[src/rtl/d5m_emu_pkg.sv]
// Shared definitions for the D5M stream emulator: FSM states, pattern codes,
// and the noise-LFSR constants used when D5M_EMU_LFSR_NOISE_EN is defined.
package d5m_emu_pkg;

  typedef enum logic [2:0] {
    S_IDLE   = 3'd0,
    S_LEAD   = 3'd1,
    S_ACTIVE = 3'd2,
    S_HBLANK = 3'd3,
    S_TRAIL  = 3'd4,
    S_VBLANK = 3'd5
  } state_t;

  localparam logic [1:0] PAT_RAMP  = 2'b00;
  localparam logic [1:0] PAT_BARS  = 2'b01;
  localparam logic [1:0] PAT_CHECK = 2'b10;
  localparam logic [1:0] PAT_CONST = 2'b11;

  // x^16 + x^14 + x^13 + x^11 + 1 -> state bits 15, 13, 12, 10
  localparam logic [15:0] LFSR_SEED = 16'hACE1;
  localparam logic [15:0] LFSR_TAPS = 16'hB400;

  function automatic logic [15:0] lfsr_step(input logic [15:0] s);
    return {s[14:0], ^(s & LFSR_TAPS)};
  endfunction

endpackage

[src/rtl/d5m_pattern_gen.sv]
// Combinational test-pattern pixel generator: pixel value for (x, y) of
// frame f under the selected pattern. No state; the top registers the result.
module d5m_pattern_gen
  import d5m_emu_pkg::*;
#(
  parameter int unsigned H_ACTIVE = 1280
) (
  input  logic [11:0] x,
  input  logic [11:0] y,
  input  logic [11:0] frame_lsb,
  input  logic [1:0]  pattern,
  input  logic [11:0] const_val,
  output logic [11:0] pixel
);

  localparam int unsigned BAR_W = H_ACTIVE / 8;

  logic [2:0] colour;
  logic       site_on;

  // Bar colour (R,G,B = bits 2,1,0) and whether this Bayer site's colour is lit
  always_comb begin
    colour  = 3'(12'd7 - (x / 12'(BAR_W)));
    site_on = 1'b0;
    unique case ({y[0], x[0]})
      2'b00, 2'b11: site_on = colour[1];
      2'b01:        site_on = colour[2];
      2'b10:        site_on = colour[0];
      default:      site_on = 1'b0;
    endcase
  end

  // Pattern select
  always_comb begin
    pixel = '0;
    unique case (pattern)
      PAT_RAMP:  pixel = x + y + frame_lsb;
      PAT_BARS:  pixel = site_on ? '1 : '0;
      PAT_CHECK: pixel = (x[4] ^ y[4]) ? '1 : '0;
      PAT_CONST: pixel = const_val;
      default:   pixel = '0;
    endcase
  end

endmodule

[src/rtl/d5m_stream_emulator.sv]
// Synthetic D5M sensor source: FVAL/LVAL/12-bit Bayer stream from an internal
// pattern generator. Optional feature macro: D5M_EMU_LFSR_NOISE_EN (XORs a
// 16-bit LFSR's low nibble into oD[3:0] of every active pixel).
module d5m_stream_emulator
  import d5m_emu_pkg::*;
#(
  parameter int unsigned H_ACTIVE = 1280,
  parameter int unsigned H_BLANK  = 64,
  parameter int unsigned V_ACTIVE = 960,
  parameter int unsigned FV_LEAD  = 16,
  parameter int unsigned FV_TRAIL = 16,
  parameter int unsigned V_BLANK  = 1024
) (
  input  logic        iCLK,
  input  logic        iRST,
  input  logic        iEN,
  input  logic [1:0]  iPATTERN,
  input  logic [11:0] iCONST,
  output logic [11:0] oD,
  output logic        oFVAL,
  output logic        oLVAL,
  output logic [15:0] oFRAME_CNT,
  output logic        oBUSY
);

  localparam logic [11:0] X_LAST     = 12'(H_ACTIVE - 1);
  localparam logic [11:0] Y_LAST     = 12'(V_ACTIVE - 1);
  localparam logic [15:0] LEAD_LAST  = 16'(FV_LEAD - 1);
  localparam logic [15:0] HB_LAST    = 16'(H_BLANK - 1);
  localparam logic [15:0] TRAIL_LAST = 16'(FV_TRAIL - 1);
  localparam logic [15:0] VB_LAST    = 16'(V_BLANK - 1);

  state_t      state, state_nx;
  logic [11:0] x, x_nx;
  logic [11:0] y, y_nx;
  logic [15:0] phase, phase_nx;
  logic        frame_done;
  logic [1:0]  pat_q;
  logic [11:0] const_q;
  logic [11:0] pix;
  logic [11:0] pix_out;

  // Next-state and next-coordinate logic. The output registers are loaded
  // from these next values so that state, FVAL, LVAL and pixel data all
  // change on the same edge with zero relative latency.
  always_comb begin
    state_nx   = state;
    x_nx       = x;
    y_nx       = y;
    phase_nx   = phase + 16'd1;
    frame_done = 1'b0;
    unique case (state)
      S_IDLE: begin
        phase_nx = '0;
        if (iEN) state_nx = S_LEAD;
      end
      S_LEAD: begin
        if (phase == LEAD_LAST) begin
          state_nx = S_ACTIVE;
          phase_nx = '0;
          x_nx     = '0;
          y_nx     = '0;
        end
      end
      S_ACTIVE: begin
        phase_nx = '0;
        if (x == X_LAST) state_nx = (y == Y_LAST) ? S_TRAIL : S_HBLANK;
        else             x_nx     = x + 12'd1;
      end
      S_HBLANK: begin
        if (phase == HB_LAST) begin
          state_nx = S_ACTIVE;
          phase_nx = '0;
          x_nx     = '0;
          y_nx     = y + 12'd1;
        end
      end
      S_TRAIL: begin
        if (phase == TRAIL_LAST) begin
          state_nx   = S_VBLANK;
          phase_nx   = '0;
          frame_done = 1'b1;
        end
      end
      S_VBLANK: begin
        if (phase == VB_LAST) begin
          state_nx = iEN ? S_LEAD : S_IDLE;
          phase_nx = '0;
        end
      end
      default: begin
        state_nx = S_IDLE;
        phase_nx = '0;
      end
    endcase
  end

  d5m_pattern_gen #(
    .H_ACTIVE (H_ACTIVE)
  ) u_pattern_gen (
    .x         (x_nx),
    .y         (y_nx),
    .frame_lsb (oFRAME_CNT[11:0]),
    .pattern   (pat_q),
    .const_val (const_q),
    .pixel     (pix)
  );

`ifdef D5M_EMU_LFSR_NOISE_EN
  logic [15:0] lfsr;

  // Noise LFSR, stepped once for every pixel placed on the bus
  always_ff @(posedge iCLK or posedge iRST) begin
    if (iRST)                       lfsr <= LFSR_SEED;
    else if (state_nx == S_ACTIVE)  lfsr <= lfsr_step(lfsr);
  end

  assign pix_out = pix ^ {8'h00, lfsr[3:0]};
`else
  assign pix_out = pix;
`endif

  // Timing state, counters, latched frame settings and registered outputs
  always_ff @(posedge iCLK or posedge iRST) begin
    if (iRST) begin
      state      <= S_IDLE;
      x          <= '0;
      y          <= '0;
      phase      <= '0;
      pat_q      <= PAT_RAMP;
      const_q    <= '0;
      oD         <= '0;
      oFVAL      <= 1'b0;
      oLVAL      <= 1'b0;
      oFRAME_CNT <= '0;
    end else begin
      state <= state_nx;
      x     <= x_nx;
      y     <= y_nx;
      phase <= phase_nx;
      if (state_nx == S_LEAD && state != S_LEAD) begin
        pat_q   <= iPATTERN;
        const_q <= iCONST;
      end
      oFVAL <= (state_nx == S_LEAD)   || (state_nx == S_ACTIVE) ||
               (state_nx == S_HBLANK) || (state_nx == S_TRAIL);
      oLVAL <= (state_nx == S_ACTIVE);
      oD    <= (state_nx == S_ACTIVE) ? pix_out : '0;
      if (frame_done) oFRAME_CNT <= oFRAME_CNT + 16'd1;
    end
  end

  assign oBUSY = (state != S_IDLE);

endmodule

[config.mk]
export PLATFORM = asap7
export DESIGN_NAME = d5m_stream_emulator
export DESIGN_NICKNAME = d
export VERILOG_FILES = /design/src/rtl/d5m_emu_pkg.sv /design/src/rtl/d5m_pattern_gen.sv /design/src/rtl/d5m_stream_emulator.sv
export SDC_FILE = /design/constraint.sdc
export NUM_CORES = 1
export LEC_CHECK = 0
export BUFFER_PORTS_ARGS = -buffer_cell BUFx4_ASAP7_75t_R
export CAP_MARGIN = 10
export CORE_MARGIN = 1
export CORE_UTILIZATION = 50
export CORNER = TC
export CTS_CLUSTER_DIAMETER = 20
export DETAILED_ROUTE_END_ITERATION = 12
export PLACE_DENSITY_LB_ADDON = 0.1
export SYNTH_ARGS = -nofsm -noshare
export SYNTH_HDL_FRONTEND = slang
export SYNTH_SLANG_ARGS = --single-unit
[constraint.sdc]
# times in ps, capacitances in fF
create_clock -name iCLK -period 760 [get_ports iCLK]
set_input_delay 76 -clock iCLK [delete_from_list [all_inputs] [get_ports iCLK]]
set_output_delay 76 -clock iCLK [all_outputs]
set_load 2 [all_outputs]
* Yosys cells after proc, flatten, opt, wreduce, memory -nomap -nowiden
Cells that the tools add are included.
Storage, ports and cells: logic and storage cells 77, input bits 17, register bits after elaboration 87, output and inout port bits 31
Cells by class: bitwise logic cells 1, $add $sub $neg 7, reduce and logical (&&, ||, !) cells 10, eq/ne operators 21, divide/modulo/power cells 1, mux-type cells 27
Operator list (count):
- two-way mux 12 bit | 8
- two-way mux 16 bit | 3
- one-hot mux 12 bit (4 select lines) | 1
- one-hot mux 16 bit (3 select lines) | 1
- one-hot mux 12 bit (3 select lines) | 1
- adder 16 x 1 -> 16 bit (second input constant) | 2
- adder 12 x 1 -> 12 bit (second input constant) | 2
- adder 12 bit | 2
- one-hot mux 12 bit (2 select lines) | 1
- two-way mux 3 bit | 7
- one-hot mux 3 bit (6 select lines) | 1
- == test 16 x 10 -> 1 bit (second input constant) | 1
- == test 16 x 4 -> 1 bit (second input constant) | 1
- == test 16 x 6 -> 1 bit (second input constant) | 1
- divider 12 x 8 -> 12 bit (second input constant) | 1
- == test 12 x 10 -> 1 bit (second input constant) | 1
- == test 12 x 11 -> 1 bit (second input constant) | 1
- == test 3 x 2 -> 1 bit (second input constant) | 4
- == test 3 bit (second input constant) | 3
- == test 2 bit (second input constant) | 4
- == test 3 x 1 -> 1 bit (second input constant) | 2
- == test 2 x 1 -> 1 bit (second input constant) | 2
- logical NOT 2 bit | 2
- OR reduction 2 bit | 2
- 9 further kinds | 13

* Logic depth before layout (Yosys ltp)
Gate-level depths: netlist of the first run.
depth after elaboration 9, gate-level depth with buffers 25, depth with buffers taken out 23

* Hierarchy
From an unflattened synthesis of the first run, not the netlist that was laid out.
Second synthesis, totals: cell total of the unflattened synthesis 645, area total of the unflattened synthesis 90.571 um2
Modules (own cells, without submodules):
- d5m_stream_emulator | seq. area each 32.980 um2, cells each 452, times used 1, area an instance 68.001 um2
- d5m_pattern_gen | seq. area each 0.000 um2, cells each 193, times used 1, area an instance 22.570 um2

* Least setup slack after synthesis of the first run
OpenSTA, ideal clock, no wires.
kind register -> register, from register phase[1], to register oD[11], required time 732.5 ps, slack 8.5 ps, setup time 27.5 ps, clock period less this slack 751.5 ps, buffers on the path 0, stages on the path, launching flop included 23, arrival time 724.0 ps, cells stage by stage DFFASRHQNx1 OR5x1 OR2x2 OR3x1 OR3x1 AND3x1 AO21x1 FAx1 INVx1 FAx1 INVx1 FAx1 INVx1 FAx1 MAJx2 MAJx2 MAJx2 MAJx2 MAJx2 MAJx2 XNOR2x2 OA22x2 AOI21x1
Between the ends: elaborated cells on any way between the ends 30, classes of those cells 3 x add/sub; 1 x div; 7 x eq/ne; 16 x mux; 1 x bitwise; 2 x reduce/logical
RTL lines:
- start: declaration | RTL line d5m_stream_emulator.sv:36 | logic [15:0] phase, phase_nx;
- start signal: assignment | RTL line d5m_stream_emulator.sv:140 | phase <= phase_nx;
- == test 16 x 6 -> 1 bit or == test 16 x 4 -> 1 bit (tied branches) | RTL line d5m_stream_emulator.sv:71, d5m_stream_emulator.sv:58
- two-way mux 12 bit (on tied branches) | RTL line d5m_stream_emulator.sv:71, d5m_stream_emulator.sv:58
- one-hot mux 12 bit (2 select lines) (*) | RTL line d5m_stream_emulator.sv:52 | unique case (state)
- named net u_pattern_gen.y[2] | RTL line d5m_pattern_gen.sv:9 | input logic [11:0] y,
- adder 12 bit (*) (2 in series) | RTL line d5m_pattern_gen.sv:37 | PAT_RAMP: pixel = x + y + frame_lsb;
- one-hot mux 12 bit (4 select lines) (*) | RTL line d5m_pattern_gen.sv:36 | unique case (pattern)
- two-way mux 12 bit (*) | RTL line d5m_stream_emulator.sv:148 | oD <= (state_nx == S_ACTIVE) ? pix_out : '0;
- end signal: assignment | RTL line d5m_stream_emulator.sv:148
- end: declaration | RTL line d5m_stream_emulator.sv:19 | output logic [11:0] oD,
Mark *: on every way through the listed nets, which the timed path passes. The rest lies on a longest branch. A chain may end at the register's enable or synchronous reset.

* Worst setup path in the final report of the first run
from register x[1], to register oD[11]
Between the ends: cells in the longest elaborated chain, start to end 9, elaborated cells on any way between the ends 24, classes of those cells 4 x add/sub; 1 x div; 5 x eq/ne; 11 x mux; 1 x bitwise; 2 x reduce/logical
RTL lines:
- start: declaration | RTL line d5m_stream_emulator.sv:34 | logic [11:0] x, x_nx;
- start signal: assignment | RTL line d5m_stream_emulator.sv:138 | x <= x_nx;
- adder 12 x 1 -> 12 bit or == test 12 x 11 -> 1 bit (tied branches) | RTL line d5m_stream_emulator.sv:68, d5m_stream_emulator.sv:67
- two-way mux 12 bit | RTL line d5m_stream_emulator.sv:67 | if (x == X_LAST) state_nx = (y == Y_LAST) ? S_TRAIL : S_HBLANK;
- one-hot mux 12 bit (3 select lines) (*) | RTL line d5m_stream_emulator.sv:52
- named net u_pattern_gen.x[1] | RTL line d5m_pattern_gen.sv:8 | input logic [11:0] x,
- divider 12 x 8 -> 12 bit | RTL line d5m_pattern_gen.sv:23 | colour = 3'(12'd7 - (x / 12'(BAR_W)));
- subtractor 3 bit | RTL line d5m_pattern_gen.sv:23
- one-hot mux 1 bit (3 select lines) | RTL line d5m_pattern_gen.sv:25 | unique case ({y[0], x[0]})
- two-way mux 12 bit | RTL line d5m_pattern_gen.sv:38 | PAT_BARS: pixel = site_on ? '1 : '0;
- one-hot mux 12 bit (4 select lines) (*) | RTL line d5m_pattern_gen.sv:36
- two-way mux 12 bit (*) | RTL line d5m_stream_emulator.sv:148
Marked as above.

==> results of run 1 <==
==> per-layer routing <==
| layer | track usage | up-vias |
|---|---|---|
| M7 | 0 | - |
| M6 | 0 | 0 |
| M5 | 0.0252 | 0 |
| M4 | 0.0188 | 36 |
| M3 | 0.186 | 285 |
| M2 | 0.213 | 3164 |
| M1 | - | 2112 |
==> per-stage QoR <==
step / setup TNS, ps / total power (uW) / util
6_report: 0 / 183 / 0.591
5_1_grt: -9.94 / 190 / 0.591
4_1_cts: 0 / 185 / 0.587
3_5_place_dp: 0 / 98.3 / 0.575
3_3_place_gp: 0 / 98.3 / 0.575
2_1_floorplan: 0 / 95.6 / -
==> worst paths after layout <==
check                                  from  slack, ps  depth (start not counted)             end
max in group asynchronous              iRST        573                          3           x[11]
min in group asynchronous              iRST         37                          2  oFRAME_CNT[11]
worst max-delay path                   x[1]         16                         22          oD[11]
worst max register to register         x[1]         16                         22          oD[11]
worst min-delay path            iPATTERN[0]         36                          2        pat_q[0]
worst min register to register   const_q[8]         71                          2      const_q[8]
==> cell families (layout without fill, tap and decap cells) <==
kind of cell,Yosys count,in the layout,share of synthesized area
AO/OA/AOI/OAI,124,124,0.183
XOR/XNOR,37,37,0.0725
adder cells (fa/ha/maj),26,26,0.0542
buffers and inverters,105,172,0.0695
flip-flops,87,87,0.403
other,1,87,0.000535
AND/OR/NAND/NOR,189,189,0.217
==> registers in the layout, summed over array words and instances, names as in the netlist <==
name,cells
oFVAL,1
state,3
y,12
oLVAL,1
x,12
oFRAME_CNT,16
oD,12
pat_q,2
const_q,12
phase,16
==> layout make-up <==
class                      count  share of cell area
clock buffer                  12              0.0154
clock inverter                 4             0.00442
inverter                      81              0.0389
multi-input combinational    376               0.452
sequential                    87               0.345
tap                           94              0.0287
tie                           87              0.0398
timing repair buffer          75              0.0761
==> power breakdown <==
part	total (uW)	leakage (uW)	internal, uW	switching (uW)
clock network	88.0	0.00240	38.9	49.1
logic	8.42	0.0734	2.10	6.24
registers	87.0	0.0142	87.0	0
total	183	0.0901	128	55.3
==> what timing repair did <==
action	in CTS	in global routing
hold endpoints to repair	0	0
hold buffers	0	0
gates resized for setup	0	5
setup buffers	0	6
setup endpoints to repair	0	1
==> cell usage in the layout (no fill, tap or decap), drive strengths merged, types with 6 or more instances in the layout <==
cell type,instances
DFFASRHQN,87
TIEHI,87
BUF,87
INV,85
NAND2,37
OR3,34
AND3,33
XNOR2,31
OA21,28
AOI21,19
AO21,18
OAI21,17
OR4,17
OR2,16
AND2,16
NOR2,15
FA,14
OA22,13
MAJ,12
AND4,11
OA211,10
XOR2,6
==> flow_summary.ini, run 1 <==
[setup_path]
crit_path_start_kind = register
cp_common_cell = MAJx2
crit_family = adder cells
cp.arrival_ps = 791
path_class = reg2reg
cp_slowest_cell = DFFASRHQNx1
critPathBufInv = 2
cpPeakStageDelay_ps = 77
crit_chain = OR5x2, NOR2x1, AND2x2, OAI21x1, AOI21x1, AO21x1, FAx1, NOR2x1, FAx1, INVx1, FAx1, INVx1, FAx1, MAJx2, MAJx2, MAJx2, MAJx2, MAJx2, MAJx2, XNOR2x2, OA22x2, AOI21x1
required_ps = 807
crit_fanout = 7
endpoint_kind = register

[sta]
max_freq_mhz = 1340
fin_crit_ps = 744
hold_viol = 0
slew_viol_final = 0
setup_viol = 0
fin_skew_ps = 5.07
worst_slack_ps = 16.0
max_slew_margin = 0.257
finalCritPeriodShare = 0.979
tightest_slew_ps = 238
fin_hold_ws_ps = 35.5

[clock_network]
clockRootBuffer = BUFx4
cts_buffer_depth = 2
cts_tree = built
clock_latency_ps = 66
clock_sinks = 87
cts_inserted_buffers = 9
cts_max_level = 3
cts.clk_slew.worst_paths_ps = 29

[drt]
wl_m3_um = 810
first_pass_iters = 3
viasPerCell = 6.86
first_iter_violations = 101
drt-total-wl_um = 1580
wl_per_cell_um = 1.94
drc_errors = 0
dr_wl_m4_um = 142
dr.max_layer_used = M5
wl_m2_um = 588
num_vias = 5597
ant_nets = 0

[synthesis]
synthFlopType = DFFASRHQNx1
synthTopCellsByArea = DFFASRHQNx1 (40%), XNOR2x2 (6.1%), INVx1 (4.0%)
synthArstFlopShare = 1.00
synth_common_cells = DFFASRHQNx1 (87), INVx1 (75), NAND2x1 (36)
synth_seq_area_share = 0.403
ys_ff_latch = 87
syn_avg_cell_area_sq_um = 0.144
synth_top_cell_area_share = 0.403
ys_warn_count = 1
synth_cell_types = 46
synth.most_common_cell = DFFASRHQNx1
yosys.area.top_type = DFFASRHQNx1
netlist_area_sq_um = 81.8
synth_cells = 569

[grt]
overflow = 0
grt_pass1_wl_um = 2510
grt_pass1_vias = 5122
grt_usage = 0.0910
grt_max_degree = 61

[place]
dp_slack_ps = 0.808
place_area_sq_um = 93.1
place_hpwl_um = 1240
place_congestion = 0.568
io_buffer_count = 47
dp_cells = 794

[die]
die_area_sq_um = 219
fp-row-count = 47
die_x_um = 14.8
start_util = 0.506
die_y_um = 14.8
ios = 48
core-area_sq_um = 162

[power_and_ir_drop]
power_density_mw_per_mm2 = 1920
p_leak_uw = 0.0901
ir_drop_uv = 978

[flow_run]
max_cap_violations = 0

[layout]
layout-drive-gt1-share = 0.343
multi_input_area_sq_um = 43.2
antennaDiodeCount = 0
post-route-cell-area_sq_um = 95.6
register_area_sq_um = 33.0
final_cells = 816
area_growth_pct = 16.9
final_nets = 748
fillers = 880

[run_status]
status = completed

[min_path]
hold_path.class = in2reg
No activity file was read; power rests on OpenSTA's default activity.
==> run 2: changes to the inputs <==
ABC_AREA = 1   (was not set)
==> run 2 against run 1 <==
Flip-flop and latch count unchanged. Final cell count increased by 12%. Area after synthesis increased by 6.0%. Wire length increased by 3.1%. Total power increased by 6.9%. Critical path depth increased by 7. Clock power increased by 1%. Hold slack got worse by 1.6 ps. Sequential power increased by 2%.
==> flow_summary.ini, run 2 <==
[layout]
final_nets = 841
antennaDiodeCount = 0
fillers = 935
multi_input_area_sq_um = 46.7
most-common-layout-cells = INVx1 (126), DFFASRHQNx1 (87), TIEHIx1 (87)
layout_commonest_cell = INVx1
reg_top3 = oFRAME_CNT x16, phase x16
area_growth_pct = 16.2
register_area_sq_um = 33.0
final_cells = 911
layout-drive-gt1-share = 0.263

[grt]
overflow = 0
grt_pass1_wl_um = 2650
grt_max_degree = 54
grt_pass1_vias = 5618
grt_usage = 0.0900

[drt]
wl_per_cell_um = 1.79
first_pass_iters = 4
viasPerCell = 6.48
first_iter_violations = 79
drc_errors = 0
ant_nets = 0
drt-total-wl_um = 1630
num_vias = 5907

[clock_network]
clock_latency_ps = 67
cts_tree = built
clock_sinks = 87
clockRootBuffer = BUFx4
cts_max_level = 3
cts.clk_slew.worst_paths_ps = 30
cts_inserted_buffers = 9
cts_buffer_depth = 2

[place]
io_buffer_count = 47
dp_cells = 887
place_hpwl_um = 1330
place_congestion = 0.604

[synthesis]
synthArstFlopShare = 1.00
synth_seq_area_share = 0.380
synthFlopType = DFFASRHQNx1
yosys.area.top_type = DFFASRHQNx1
synth_common_cells = INVx1 (127), DFFASRHQNx1 (87), NAND2x1 (63)
ys_warn_count = 1
ys_ff_latch = 87
synth_cell_types = 40
synthTopCellsByArea = DFFASRHQNx1 (38%), INVx1 (6.4%), NAND2x1 (6.4%)
netlist_area_sq_um = 86.7
synth_top_cell_area_share = 0.380
synth_cells = 661
syn_avg_cell_area_sq_um = 0.131
synth.most_common_cell = INVx1

[power_and_ir_drop]
swShare = 0.332
power_density_mw_per_mm2 = 1950
p_leak_uw = 0.0854
p_switching_uw = 65.0
pwr-share-clk = 0.453
p_int_uw = 131
seqPwrFrac = 0.452
p_comb_frac = 0.095
ir_drop_uv = 821

[setup_path]
endpoint_kind = register
rrSetupSlack_ps = 25
required_ps = 807
rr_worst_depth = 29
crit_fanout = 4
r2r-end = oD[10]
crit_family = simple AND/OR/NAND/NOR gates
critPathBufInv = 5
path_class = reg2reg
cp_slowest_cell = DFFASRHQNx1
crit_path_start_kind = register
cp.arrival_ps = 782
cpPeakStageDelay_ps = 69
cp-startpoint = x[0]
cp_common_cell = NOR2x1
rr_startpoint = x[0]

[sta]
max_slew_margin = 0.227
fin_hold_ws_ps = 33.9
tightest_slew_ps = 248
tns_ps = 0
slew_viol_final = 0
hold_viol = 0
max_freq_mhz = 1360
fin_skew_ps = 5.57
finalCritPeriodShare = 0.967
fin_crit_ps = 735
setup_viol = 0

[min_path]
holdPathEnd = const_q[3]
hold_start = iCONST[3]
hold_path.class = in2reg
hold_depth = 2

[die]
core-area_sq_um = 170
die_x_um = 15.2
start_util = 0.510
die_area_sq_um = 230
die_y_um = 15.2
fp-row-count = 48
ios = 48

[flow_run]
max_cap_violations = 0

[run_status]
status = completed
==> run 2: timing repair <==
| action | CTS | global route |
|---|---|---|
| hold buffers | 0 | 0 |
| resized for setup | 0 | 1 |
| setup buffers | 0 | 8 |
| setup endpoints to repair | 0 | 3 |
| endpoints found under the hold margin | 0 | 0 |
==> run 2: per-layer routing <==
layer | GRT usage | wire [um]
M3 | 0.193 | 867
M2 | 0.198 | 590
M5 | 0.0264 | 44
M4 | 0.0197 | 126
M6 | 0 | 0
M7 | 0 | 0
==> run 2: cells by family (layout without fill, tap and decap cells) <==
kind of cell,after synthesis,after routing,share of synthesized area
xor gates and xnor gates,31,31,0.0575
and+or+nand+nor,236,236,0.262
adders and majority gates,14,14,0.0330
AOI/OAI and AO/OA,144,144,0.186
DFF,87,87,0.380
other,1,87,0.000505
buffers and inverters,148,216,0.0812
==> run 2: worst max path at each step <==
stage               cells after the start     end  slack (ps)
floorplan                              29  oD[10]          41
global placement                       29  oD[10]          28
detailed placement                     27  oD[11]          18
CTS                                    27  oD[11]           8
global route                           27  oD[11]          -2
finish                                 29  oD[10]          25
==> run 2: power by group through the flow <==
stage               registers, uW  logic, uW  clock network [uW]
CTS                          88.6       18.6                89.8
global route                 88.6       19.9                94.0
floorplan                    90.8       13.2                   0
global placement             91.4       18.5                   0
detailed placement           91.4       18.6                   0
finish                       88.5       18.6                88.9
==> run 2: cell type report <==
class / instances / share of cell area
clock buffers: 11 / 0.0129
clock inverters: 5 / 0.00781
inverters: 136 / 0.0606
multi-input cells: 425 / 0.463
flip-flops and latches: 87 / 0.327
well taps: 96 / 0.0278
tie cells: 87 / 0.0378
repair buffers: 64 / 0.0624
==> run 2: stage by stage <==
step	area (sq um)	util	setup WS, ps	total power (uW)
6_report	101	0.592	25.1	196
5_1_grt	101	0.592	-1.88	203
4_1_cts	100	0.588	8.35	197
3_5_place_dp	97.9	0.576	17.8	110
3_3_place_gp	97.9	0.576	28.3	110
2_1_floorplan	90.5	-	41.5	104
==> run 2: worst reg2reg max path, delay by kind of cell (launching register included) <==
kind	cells	stage delay, ps
AND/OR/NAND/NOR	10	226
adder cells (fa/ha/maj)	3	105
buffers and inverters	5	77
AO/OA/AOI/OAI	10	211
XOR/XNOR	1	27
flip-flops	1	69
==> run 3: changes to the inputs <==
SYNTH_HIERARCHICAL = 1   (was not set)
SYNTH_MINIMUM_KEEP_SIZE = 0   (was not set)
==> run 3 against run 2 <==
Critical path type unchanged. Core utilization is 1.5 points lower. Die area is 12% higher. Global-route usage is 0.38 points lower. Non-clock buffer count is 4 lower. Cell area is 10% higher.
==> flow_summary.ini, run 3 <==
[drt]
drt-total-wl_um = 1790
wl_per_cell_um = 1.82
ant_nets = 0
drc_errors = 0
num_vias = 6380
first_iter_violations = 123
viasPerCell = 6.50
first_pass_iters = 3

[synthesis]
ys_ff_latch = 87
synth_compound_area_frac = 0.155
synth_common_cells = INVx1 (138), DFFASRHQNx1 (87), NOR2x1 (72)
synthFlopType = DFFASRHQNx1
ys_warn_count = 33
syn_avg_cell_area_sq_um = 0.135
synth_seq_area_share = 0.334
synth.most_common_cell = INVx1
synth_xor_area_frac = 0.0519
synth_cells = 732
synthAdderAreaFrac = 0.0289
synthTopCellsByArea = DFFASRHQNx1 (33%), NOR2x1 (6.4%), INVx1 (6.1%)
synthSimpleGateAreaFrac = 0.338
synth_cell_types = 45
synth_comb_area_leader = simple AND/OR/NAND/NOR gates
synth_top_cell_area_share = 0.334
yosys.area.top_type = DFFASRHQNx1
synthArstFlopShare = 1.00
netlist_area_sq_um = 98.8

[flow_run]
max_cap_violations = 0

[setup_path]
endpoint_kind = register
rr_worst_depth = 25
crit_fanout = 7
cp-endpoint = oD[11]
rr_startpoint = phase[0]
crit_path_start_kind = register
cp-startpoint = phase[0]
path_class = reg2reg
cp.arrival_ps = 775
rrSetupSlack_ps = 33
r2r-end = oD[11]
required_ps = 808

[layout]
antennaDiodeCount = 0
layout_commonest_cell = INVx1
area_growth_pct = 12.5
multi_input_area_sq_um = 56.8
register_area_sq_um = 33.0
reg_top3 = oFRAME_CNT x16, phase x16
fin_util = 0.577
fillers = 1050
layout-drive-gt1-share = 0.274
most-common-layout-cells = INVx1 (137), DFFASRHQNx1 (87), TIEHIx1 (87)
final_nets = 905

[power_and_ir_drop]
p_leak_uw = 0.0974
ir_drop_uv = 888
power_density_mw_per_mm2 = 1600

[die]
core-area_sq_um = 193
ios = 48
start_util = 0.513
die_area_sq_um = 258
die_y_um = 16.1
fp-row-count = 51
die_x_um = 16.1

[clock_network]
clock_latency_ps = 66
cts_max_level = 3
cts_hold_buf = 0
cts.clk_slew.worst_paths_ps = 27
clock_sinks = 87
cts_buffer_depth = 2
cts_tree = built
clockRootBuffer = BUFx4
cts_inserted_buffers = 9

[run_status]
status = completed

[place]
place_congestion = 0.582
io_buffer_count = 47
place_hpwl_um = 1450

[grt]
grt_pass1_wl_um = 2920
grt_pass1_vias = 6034
grt_usage = 0.0861
grt_max_degree = 64
overflow = 0

[sta]
tns_ps = 0
tightest_slew_ps = 217
rsz0062_at_grt = false
slew_viol_final = 0
fin_skew_ps = 4.46
hold_viol = 0
max_slew_margin = 0.323
fin_hold_ws_ps = 35.6
setup_viol = 0
max_freq_mhz = 1380
fin_crit_ps = 727
finalCritPeriodShare = 0.957

[min_path]
hold_path.class = in2async
## run 3: changes by cell type in the layout (fill, tap and decap cells not counted), sizes merged, moves of 5 or more
cell and delta:
OA211 -9, AOI21 +5, AND5 -5, INV +11, NAND2 +7, OA21 -9
NOR3 +17, NOR2 +30, AND3 +7
## run 3: worst min path at each step
| stage | startpoint | to | slack [ps] | depth (start not counted) |
|---|---|---|---|---|
| 2_1_floorplan | oFRAME_CNT[10] | oFRAME_CNT[10] | 56 | 1 |
| 3_3_place_gp | oFRAME_CNT[10] | oFRAME_CNT[10] | 59 | 1 |
| 3_5_place_dp | oFRAME_CNT[10] | oFRAME_CNT[10] | 60 | 1 |
| 4_1_cts | iCONST[11] | const_q[11] | 34 | 3 |
| 5_1_grt | iCONST[8] | const_q[8] | 30 | 3 |
| 6_report | iRST | oFVAL | 36 | 2 |
## run 3: report_power, final
group | total, uW | internal, uW | switching (uW)
registers | 75.8 | 75.8 | 0
logic | 8.89 | 2.03 | 6.78
clock network | 92.6 | 44.1 | 48.5
## run 3: final cells by class
cell class | count | area share
Inverter | 148 | 0.0602
Clock buffer | 13 | 0.0153
Multi-Input combinational cell | 481 | 0.511
Sequential cell | 87 | 0.297
Tie cell | 87 | 0.0342
Timing Repair Buffer | 60 | 0.0534
Clock inverter | 3 | 0.00223
Tap cell | 102 | 0.0268
## run 3: routing by layer
metal,global-route usage,share of wire,routed length (um),vias to the layer above
M7,0,0,0,-
M6,0,0,0,0
M5,0.0188,0.019,34,0
M4,0.0194,0.069,123,43
M3,0.171,0.50,885,255
M2,0.212,0.42,742,3612
M1,-,-,-,2470
## run 3: kinds of logic (layout without fill, tap and decap cells)
family / count (synthesis) / in the layout
adders and majority gates: 14 / 14
buffers and inverters: 163 / 224
DFF: 87 / 87
and+or+nand+nor: 301 / 301
AOI/OAI and AO/OA: 134 / 134
other: 1 / 87
xor gates and xnor gates: 32 / 32
## run 3: repair_timing
| action | 4_1_cts | 5_1_grt |
|---|---|---|
| setup endpoints to repair | 0 | 2 |
| resized for setup | 0 | 2 |
| setup buffers | 0 | 4 |
## run 3: per-stage QoR
| stage | setup slack, ps | total power, uW | area, sq um | cells |
|---|---|---|---|---|
| after global routing | 1.96 | 184 | 111 | 981 |
| after global placement | 36.9 | 87.2 | 109 | 961 |
| after floorplan | 60.9 | 83.7 | 103 | 818 |
| final | 32.9 | 177 | 111 | 981 |
| after detailed placement | 22.4 | 87.3 | 109 | 961 |
| after CTS | 20.7 | 179 | 111 | 977 |
## run 3: worst max-delay path, cell delays in order, from the launching register on
cell	delay [ps]
DFFASRHQNx1	79
NOR2x2	33
AND2x4	31
AND2x4	20
AOI21x1	26
NOR2x2	27
NAND2x2	24
AO32x1	38
FAx1	53
INVx1	18
AND2x2	25
INVx1	12
FAx1	23
FAx1	30
INVx1	25
FAx1	37
OA211x2	38
AO21x1	20
INVx1	10
AO221x1	33
NAND2x1	19
AOI21x1	15
AOI21x1	15
AOI21x1	15
NAND2x1	12
AND3x1	26
